--- src/rtl/stack_rpn_master_pkg.sv ---
// Shared types and constants for the RPN command master and its stack.
package stack_pkg;

    localparam int DATA_W = 4;
    localparam int IDX_W  = 3;
    localparam int DEPTH  = 5;

    localparam logic [1:0] CMD_NOP  = 2'd0;
    localparam logic [1:0] CMD_PUSH = 2'd1;
    localparam logic [1:0] CMD_POP  = 2'd2;
    localparam logic [1:0] CMD_GET  = 2'd3;

    localparam logic [1:0] OP_ADD  = 2'd0;
    localparam logic [1:0] OP_SUB  = 2'd1;
    localparam logic [1:0] OP_PEEK = 2'd2;
    localparam logic [1:0] OP_DUP  = 2'd3;

    typedef enum logic [3:0] {
        ST_IDLE,
        ST_PUSH_IN,
        ST_POP_B,
        ST_POP_A,
        ST_CAP_A,
        ST_PUSH_R,
        ST_GET0,
        ST_CAP_G,
        ST_REPORT,
        ST_ERROR
    } rpn_state_t;

endpackage

--- src/rtl/stack_rpn_master_if.sv ---
// Token input, result output and stack command bus of the RPN master.
interface stack_rpn_master_if;
    import stack_pkg::*;

    logic              in_valid;
    logic              in_ready;
    logic              in_kind;
    logic [DATA_W-1:0] in_data;
    logic              res_valid;
    logic [DATA_W-1:0] res_data;
    logic              err;
    logic [IDX_W-1:0]  depth_o;
    logic [1:0]        s_command;
    logic [IDX_W-1:0]  s_index;
    logic [DATA_W-1:0] s_i_data;
    logic [DATA_W-1:0] s_o_data;

    modport master (
        input  in_valid, in_kind, in_data, s_o_data,
        output in_ready, res_valid, res_data, err, depth_o,
               s_command, s_index, s_i_data
    );

    modport slave (
        output in_valid, in_kind, in_data, s_o_data,
        input  in_ready, res_valid, res_data, err, depth_o,
               s_command, s_index, s_i_data
    );

endinterface

--- src/rtl/stack_rpn_master.sv ---
// RPN token master: turns operands/operators into stack PUSH/POP/GET sequences.
module stack_rpn_master
    import stack_pkg::*;
(
    input  logic               clk,
    input  logic               rst,
    stack_rpn_master_if.master bus
);

    rpn_state_t        state, next_state;
    logic [1:0]        cmd_q, cmd_d;
    logic [IDX_W-1:0]  idx_q, idx_d;
    logic [DATA_W-1:0] idata_q, idata_d;
    logic              rv_q, rv_d;
    logic [DATA_W-1:0] rd_q, rd_d;
    logic              err_q, err_d;
    logic [IDX_W-1:0]  depth_q, depth_d;
    logic              ready_q, ready_d;
    logic [DATA_W-1:0] hold_q;
    logic              sub_q, dup_q;
    logic              accept, tok_err;
    logic [1:0]        op;
    logic [DATA_W-1:0] result;

    assign op     = bus.in_data[1:0];
    assign accept = bus.in_valid && (state == ST_IDLE);
    // During CAP_A the stack output holds a (the deeper element); b was captured earlier.
    assign result = sub_q ? (bus.s_o_data - hold_q) : (bus.s_o_data + hold_q);

    // Decide whether the offered token is legal for the current occupancy.
    always_comb begin
        tok_err = 1'b0;
        if (!bus.in_kind) begin
            tok_err = (depth_q == IDX_W'(DEPTH));
        end else begin
            case (op)
                OP_ADD, OP_SUB: tok_err = (depth_q < IDX_W'(2));
                OP_PEEK:        tok_err = (depth_q == '0);
                default:        tok_err = (depth_q == '0) || (depth_q == IDX_W'(DEPTH));
            endcase
        end
    end

    // State register.
    always_ff @(posedge clk or posedge rst) begin
        if (rst) state <= ST_IDLE;
        else     state <= next_state;
    end

    // Sequence each token through its fixed command schedule.
    always_comb begin
        next_state = state;
        case (state)
            ST_IDLE: begin
                if (accept) begin
                    if (tok_err)               next_state = ST_ERROR;
                    else if (!bus.in_kind)     next_state = ST_PUSH_IN;
                    else if (op == OP_ADD || op == OP_SUB) next_state = ST_POP_B;
                    else                       next_state = ST_GET0;
                end
            end
            ST_PUSH_IN: next_state = ST_IDLE;
            ST_POP_B:   next_state = ST_POP_A;
            ST_POP_A:   next_state = ST_CAP_A;
            ST_CAP_A:   next_state = ST_PUSH_R;
            ST_PUSH_R:  next_state = ST_IDLE;
            ST_GET0:    next_state = ST_CAP_G;
            ST_CAP_G:   next_state = ST_REPORT;
            ST_REPORT:  next_state = ST_IDLE;
            ST_ERROR:   next_state = ST_IDLE;
            default:    next_state = ST_IDLE;
        endcase
    end

    // Next values of the registered outputs, chosen by the state being entered.
    always_comb begin
        cmd_d   = CMD_NOP;
        idx_d   = '0;
        idata_d = idata_q;
        rv_d    = 1'b0;
        rd_d    = rd_q;
        err_d   = 1'b0;
        depth_d = depth_q;
        ready_d = (next_state == ST_IDLE);
        case (next_state)
            ST_PUSH_IN: begin
                cmd_d   = CMD_PUSH;
                idata_d = bus.in_data;
                depth_d = depth_q + IDX_W'(1);
            end
            ST_POP_B, ST_POP_A: begin
                cmd_d   = CMD_POP;
                depth_d = depth_q - IDX_W'(1);
            end
            ST_PUSH_R: begin
                cmd_d   = CMD_PUSH;
                idata_d = result;
                rv_d    = 1'b1;
                rd_d    = result;
                depth_d = depth_q + IDX_W'(1);
            end
            ST_GET0: begin
                cmd_d = CMD_GET;
                idx_d = '0;
            end
            ST_REPORT: begin
                rv_d = 1'b1;
                rd_d = bus.s_o_data;
                if (dup_q) begin
                    cmd_d   = CMD_PUSH;
                    idata_d = bus.s_o_data;
                    depth_d = depth_q + IDX_W'(1);
                end
            end
            ST_ERROR: err_d = 1'b1;
            default: ;
        endcase
    end

    // Output registers; ready resets high so it rises as soon as reset drops.
    always_ff @(posedge clk or posedge rst) begin
        if (rst) begin
            cmd_q   <= CMD_NOP;
            idx_q   <= '0;
            idata_q <= '0;
            rv_q    <= 1'b0;
            rd_q    <= '0;
            err_q   <= 1'b0;
            depth_q <= '0;
            ready_q <= 1'b1;
        end else begin
            cmd_q   <= cmd_d;
            idx_q   <= idx_d;
            idata_q <= idata_d;
            rv_q    <= rv_d;
            rd_q    <= rd_d;
            err_q   <= err_d;
            depth_q <= depth_d;
            ready_q <= ready_d;
        end
    end

    // Operator flavour latched at acceptance, operand b latched as the first pop lands.
    always_ff @(posedge clk or posedge rst) begin
        if (rst) begin
            hold_q <= '0;
            sub_q  <= 1'b0;
            dup_q  <= 1'b0;
        end else begin
            if (accept) begin
                sub_q <= (op == OP_SUB);
                dup_q <= (op == OP_DUP);
            end
            if (state == ST_POP_A) hold_q <= bus.s_o_data;
        end
    end

    assign bus.in_ready  = ready_q & ~rst;
    assign bus.res_valid = rv_q;
    assign bus.res_data  = rd_q;
    assign bus.err       = err_q;
    assign bus.depth_o   = depth_q;
    assign bus.s_command = cmd_q;
    assign bus.s_index   = idx_q;
    assign bus.s_i_data  = idata_q;

endmodule

--- src/flat_wrapper.sv ---
// flat-port wrapper written by rule: the top's interface ports become plain ports
module stack_rpn_master_flat import stack_pkg::*;
  (clk, rst, bus_in_valid, bus_in_kind, bus_in_data, bus_s_o_data, bus_in_ready, bus_res_valid, bus_res_data, bus_err, bus_depth_o, bus_s_command, bus_s_index, bus_s_i_data);
  stack_rpn_master_if bus_i ();
  input  logic clk;
  input  logic rst;
  input wire logic [$bits(bus_i.in_valid)-1:0] bus_in_valid;
  input wire logic [$bits(bus_i.in_kind)-1:0] bus_in_kind;
  input wire logic [$bits(bus_i.in_data)-1:0] bus_in_data;
  input wire logic [$bits(bus_i.s_o_data)-1:0] bus_s_o_data;
  output wire logic [$bits(bus_i.in_ready)-1:0] bus_in_ready;
  output wire logic [$bits(bus_i.res_valid)-1:0] bus_res_valid;
  output wire logic [$bits(bus_i.res_data)-1:0] bus_res_data;
  output wire logic [$bits(bus_i.err)-1:0] bus_err;
  output wire logic [$bits(bus_i.depth_o)-1:0] bus_depth_o;
  output wire logic [$bits(bus_i.s_command)-1:0] bus_s_command;
  output wire logic [$bits(bus_i.s_index)-1:0] bus_s_index;
  output wire logic [$bits(bus_i.s_i_data)-1:0] bus_s_i_data;
  assign bus_i.in_valid = bus_in_valid;
  assign bus_i.in_kind = bus_in_kind;
  assign bus_i.in_data = bus_in_data;
  assign bus_i.s_o_data = bus_s_o_data;
  assign bus_in_ready = bus_i.in_ready;
  assign bus_res_valid = bus_i.res_valid;
  assign bus_res_data = bus_i.res_data;
  assign bus_err = bus_i.err;
  assign bus_depth_o = bus_i.depth_o;
  assign bus_s_command = bus_i.s_command;
  assign bus_s_index = bus_i.s_index;
  assign bus_s_i_data = bus_i.s_i_data;
  stack_rpn_master u_core (.clk(clk), .rst(rst), .bus(bus_i));
endmodule
--- config.mk ---
export PLATFORM = ihp-sg13g2
export DESIGN_NAME = stack_rpn_master_flat
export DESIGN_NICKNAME = d
export VERILOG_FILES = /design/src/rtl/stack_rpn_master_pkg.sv /design/src/rtl/stack_rpn_master_if.sv /design/src/rtl/stack_rpn_master.sv /design/src/flat_wrapper.sv
export SDC_FILE = /design/constraint.sdc
export NUM_CORES = 1
export LEC_CHECK = 0
export CAP_MARGIN = 10
export CELL_PAD_IN_SITES_DETAIL_PLACEMENT = 2
export CELL_PAD_IN_SITES_GLOBAL_PLACEMENT = 2
export CORE_UTILIZATION = 43
export CTS_CLUSTER_DIAMETER = 120
export DETAILED_ROUTE_END_ITERATION = 6
export DONT_BUFFER_PORTS = 1
export PLACE_DENSITY_LB_ADDON = 0.1
export SLEW_MARGIN = 10
export SYNTH_ARGS = -nofsm -noshare
export SYNTH_HDL_FRONTEND = slang
export SYNTH_SLANG_ARGS = --single-unit
--- constraint.sdc ---
create_clock -name clk -period 2.6 [get_ports clk]
set_clock_uncertainty 0.15 [all_clocks]
set_input_delay 0.26 -clock clk [delete_from_list [all_inputs] [get_ports clk]]
set_output_delay 0.26 -clock clk [all_outputs]
set_load 0.05 [all_outputs]
# After elaboration in Yosys (flattened, before gate mapping)
# Cells that the tools add are included.
# totals
ff_bits	26
input_bits	12
out_inout_bits	19
elab_cells	68
# op_classes
add_sub_neg	4
order_cmp	1
n_eq_ne	17
muxes	17
n_bitwise	2
reduce_logical	16
# ops
operator	n
4-bit case mux with 6 select lines	1
4-bit by 3-bit equality test with 1-bit output (second input constant)	5
4-bit 2-to-1 mux	5
4-bit by 2-bit equality test with 1-bit output (second input constant)	4
4-bit case mux with 3 select lines	1
3-bit case mux with 3 select lines	1
4-bit equality test (second input constant)	2
4-bit logical NOT	2
2-bit case mux with 4 select lines	1
4-bit case mux with 2 select lines	1
2-bit OR reduction	4
3-bit 2-to-1 mux	2
3-bit nonzero test	2
4-bit adder	1
2-bit equality test (second input constant)	2
4-bit by 1-bit equality test with 1-bit output (second input constant)	1
1-bit 2-to-1 mux	4
2-bit AND reduction	2
4-bit subtractor	1
3-bit by 1-bit adder with 3-bit output (second input constant)	1
3-bit equality test (second input constant)	1
3-bit logical NOT	1
3-bit by 2-bit less-than comparator with 1-bit output (second input constant)	1
3-bit by 1-bit subtractor with 3-bit output (second input constant)	1
other kinds (9)	10

# Logic depth before layout (Yosys ltp)
# logic_depth
ltp_word	11
depth_mapped	8
depth_no_buf	8

# Worst setup path after synthesis
# OpenSTA, ideal clock, no wires.
# synth_path
path_type	reg-to-reg
start	register u_core.depth_q[0], in the netlist u_core.bus.depth_o[0]
end	register u_core.depth_q[1], in the netlist u_core.bus.depth_o[1]
setup_ns	0.130
arrival_ns	1.173
required_ns	2.320
slack_ns	1.147
stages_incl_launch_ff	7
path_buffers	0
period_less_slack_ns	1.453
path_cell_list	dfrbpq_1 -> a21o_1 -> a21o_1 -> nand4_1 -> o21ai_1 -> mux2_1 -> xor2_1
# synth_via
elab_chain_len	11
elab_cells_between_ends	23
cone_classes	add/sub: 2; order compare: 1; eq/ne: 7; mux: 7; reduce/logical: 6
# synth_rtl
item	line_no	text
from (decl)	stack_rpn_master.sv:17	logic [IDX_W-1:0] depth_q, depth_d;
from (signal assigned)	stack_rpn_master.sv:138	depth_q <= depth_d;
branches (longest 11 deep; another with 3-bit by 2-bit less-than comparator with 1-bit output)	-	
# Parallel ways; which one is timed is not known. The select of a mux whose other input is x is not followed.
# A chain may end at the register's enable or synchronous reset.

# Final worst setup path
# layout_path
start	register u_core.depth_q[0], in the netlist u_core.bus.depth_o[0]
end	register u_core.idata_q[3], in the netlist u_core.bus.s_i_data[3]
# layout_via
elab_chain_len	10
elab_cells_between_ends	16
cone_classes	order compare: 1; eq/ne: 5; mux: 6; reduce/logical: 4
# layout_rtl
item	line_no	text
branches (longest 3 deep; another with 3-bit by 2-bit less-than comparator with 1-bit output)	-	
1-bit 2-to-1 mux (*)	stack_rpn_master.sv:33	if (!bus.in_kind) begin
4-bit 2-to-1 mux (*)	stack_rpn_master.sv:56	if (tok_err) next_state = ST_ERROR;
4-bit 2-to-1 mux (*)	stack_rpn_master.sv:55	if (accept) begin
4-bit case mux with 6 select lines (*)	stack_rpn_master.sv:53	case (state)
4-bit equality test, or another cell as far along	stack_rpn_master.sv:85	case (next_state)
2-bit by 1-bit inequality test with 1-bit output (no line) or 3-bit nonzero test (tied branches)	-	
2-bit AND reduction (no line)	-	
to (signal assigned)	stack_rpn_master.sv:134	idata_q <= idata_d;
to (decl)	stack_rpn_master.sv:13	logic [DATA_W-1:0] idata_q, idata_d;
# Every way passes the cells marked *.

==> flow_summary_export.csv <==
group,metric,value,unit
critical_path,r2r_setup_slack,0.90,ns
synthesis,yosysSeqAreaShare,46.90,%
status,status,"finished clean",
timing,tns,0,ns
critical_path,critPathLaunchType,"register",
final_layout,n_fill_cell,387,
drt,first_iter_violations,66,
cts,clockBufferDepth,2,
final_layout,area_growth,4.275,%
critical_path,crit_arrival,1.62,ns
cts,clk_pin_slew_worst_paths,0.06,ns
hold_path,worstHoldPathCells,2,
timing,finalCritPeriodShare,65.52,%
placement,dp.final_hpwl,4.564,mm
floorplan,core,5988,sq um
critical_path,r2r_start,"u_core.bus.depth_o[0]$_DFFE_PP0P_",
timing,drv_slew,0,
timing,final.min_clock_period,1.703,ns
power,peakVddDrop,6.071,mV
cts,root_buffer,"buf_4",
floorplan,die_h,114.5,microns
final_layout,final_core_util,47.30,%
critical_path,r2r_cells,7,
final_layout,fin_nets,198,
drt,ant_nets,0,
timing,max_slew.worst_pin.slew,0.4431,ns
timing,setup_viol,0,
synthesis,yosys_warnings,1,
synthesis,syn-cell-area,2716,sq um
critical_path,critPathKind,"reg2reg",
cts,clkSinkCount,26,
final_layout,diodes,0,
drt,drc,0,
final_layout,layout.cells.non_filler,186,
cts,cts-hold-fix-buffers,0,
timing,rsz0062_at_grt,"false",
floorplan,tapCellCount,0,
synthesis,yosys_most_used_dff,"dfrbpq_1",
cts,cts_max_level,2,
floorplan,die_x,114.5,microns
power,powerDensity,616.9,nW/um^2
synthesis,yosys-top-cells-area,"dfrbpq_1 (47%), o21ai_1 (7.0%), nand2_1 (5.1%), a221oi_1 (3.2%), nand2b_1 (3.0%)",
timing,max_freq,0.5871,GHz
floorplan,io_pins,31,
placement,port_buffers,0,
placement,place_inst,177,
drt,wire_per_inst,31.19,microns
synthesis,synthCells,176,
global_routing,grt_overflow,0,
timing,finalHoldViolCount,0,
critical_path,cp_data_required_time,2.52,ns
final_layout,stdcell_area,2832,sq um
global_routing,grt_pass1_vias,1422,
drt,drtPass1Iterations,4,
cts,post-cts-setup-buffer-count,0,
cts,cts_tree,"done",
global_routing,antenna_found_initial,0,
floorplan,die_area,13100,sq um
synthesis,synth.top_cell.area_share,46.90,%
global_routing,grt_pass1_wl,9.014,mm
synthesis,syn_area_per_cell,15.43,sq um
cts,cts_buffers,5,
floorplan,start_util,45.36,%
global_routing,grt_use_total,6.279,%
synthesis,yosys.area.top_type,"dfrbpq_1",
synthesis,synth_cell_types,30,
synthesis,synth_seq_cells,26,
placement,gp_congestion,0.4758,
hold_path,whs_endpoint,"u_core.sub_q$_DFFE_PP0P_",
drt,via_per_inst,6.548,
run,drv_cap,0,
timing,finalWorstSetupSlack,0.8966,ns
floorplan,num_rows,20,
drt,via_count,1218,
cts,cts_resized,0,
critical_path,worst_r2r_endpoint,"u_core.bus.s_i_data[3]$_DFFE_PP0P_",
placement,placed_cell_area,2716,sq um
hold_path,worstHoldStart,"bus_in_data[0]",
timing,slew_headroom,82.33,%
final_layout,drive_gt1_share,5.914,%
critical_path,critPathMaxFanout,8,
cts,clk_latency,0.20,ns
global_routing,grt_max_degree,10,
hold_path,hold_path_class,"in2reg",
timing,drv_fanout,0,
drt,routed_wl,5.802,mm
placement,pre_cts_slack,0.9370,ns
critical_path,setup.worst_path.end_class,"register",
power,leakage,205.4,nW
## sequential cells by signal, summed over array words and instances, names as in the netlist, 2 cells and up
name                  flops
u_core.bus.res_data       4
u_core.bus.s_i_data       4
u_core.hold_q             4
u_core.state              4
u_core.bus.depth_o        3
u_core.bus.s_command      2
## area by class of cell
type / instances / area (sq um) / area share, %
clock inverter: 2 / 10.89 / 0.3844
clock buffer: 5 / 72.58 / 2.562
sequential: 26 / 1274 / 44.97
inverter: 12 / 67.13 / 2.370
multi-input combinational: 129 / 1303 / 46.00
timing repair buffer: 9 / 83.46 / 2.947
tie: 3 / 21.77 / 0.7687
## cells in the mapped netlist (all sizes together) (2+ instances only)
cell type and number:
or2 3, and3 2, nand4 2, nand2 20, xor2 4, xnor2 4, nand3b 2, dfrbpq 26
buf 8, nand3 2, nor2b 6, a21o 6, a21oi 8, nor2 13, a22oi 7, mux2 3
a221oi 6, and2 7, inv 12, o21ai 21, nand2b 9
## cells by family (layout without fill, tap and decap cells)
logic type,count (synthesis),count (layout),synth area share (%)
other,1,3,0.2672
AND/OR/NAND/NOR,70,70,23.18
buffers and inverters,20,28,4.877
XOR/XNOR,8,8,4.276
AO/OA/AOI/OAI,48,48,18.50
flip-flops,26,26,46.90
multiplexers,3,3,2.004
## metrics by stage
stage / hold WS [ns] / power, W
global route: 0.01738 / 0.001860
floorplan: 0.1213 / 0.001458
CTS: 0.006108 / 0.001760
detailed placement: 0.1442 / 0.001596
global placement: 0.1315 / 0.001556
finish: 0.01293 / 0.001747
## worst max-delay path by stage
| stage | from | to | slack (ns) | cells after the start |
|---|---|---|---|---|
| 6_report | u_core.bus.depth_o[0]$_DFFE_PP0P_ | u_core.bus.s_i_data[3]$_DFFE_PP0P_ | 0.90 | 7 |
| 4_1_cts | u_core.bus.depth_o[0]$_DFFE_PP0P_ | u_core.bus.s_i_data[3]$_DFFE_PP0P_ | 0.91 | 7 |
| 2_1_floorplan | u_core.bus.depth_o[0]$_DFFE_PP0P_ | u_core.bus.depth_o[1]$_DFFE_PP0P_ | 1.15 | 6 |
| 3_5_place_dp | u_core.state[1]$_DFF_PP0_ | u_core.bus.s_i_data[3]$_DFFE_PP0P_ | 0.94 | 9 |
| 3_3_place_gp | u_core.state[1]$_DFF_PP0_ | u_core.bus.s_i_data[3]$_DFFE_PP0P_ | 1.04 | 9 |
| 5_1_grt | u_core.bus.depth_o[0]$_DFFE_PP0P_ | u_core.bus.s_i_data[3]$_DFFE_PP0P_ | 0.75 | 7 |
## per-layer routing
layer / vias up / wire, microns / track usage [%]
Metal3: 8 / 2637 / 10.76
Metal2: 571 / 3133 / 14.81
Metal1: 639 / - / -
Metal5: - / 0 / 0
Metal4: 0 / 31 / 0
## critical path, cell delays in order, from the launching register on
cell	delay [ns]
dfrbpq_1	0.41
nand4_1	0.17
a21o_1	0.18
a21oi_1	0.15
a22oi_1	0.14
buf_1	0.17
a221oi_1	0.12
a22oi_1	0.08
## report_power, final
group	internal, W	switching (W)
Sequential	0.000789	0.000273
Clock	0.0000735	0.0000893
Combinational	0.000235	0.000287
Total	0.00110	0.000650
## layout by cell type, fill, tap and decap left out, types with 3 or more instances in the layout
cell      netlist  final
mux2_1          3      3
xnor2_1         4      4
xor2_1          4      4
a21o_1          6      6
nor2b_1         6      6
o21ai_1        21     21
nand2_1        19     19
buf_4           0      5
dfrbpq_1       26     26
inv_1          11     13
nand2b_1        9      9
a221oi_1        6      6
and2_1          7      7
buf_1           4      7
tielo           1      3
nor2_1         10     10
or2_1           3      3
a21oi_1         8      8
nor2_2          3      3
a22oi_1         7      7
Power figures use the tool's default switching activity.
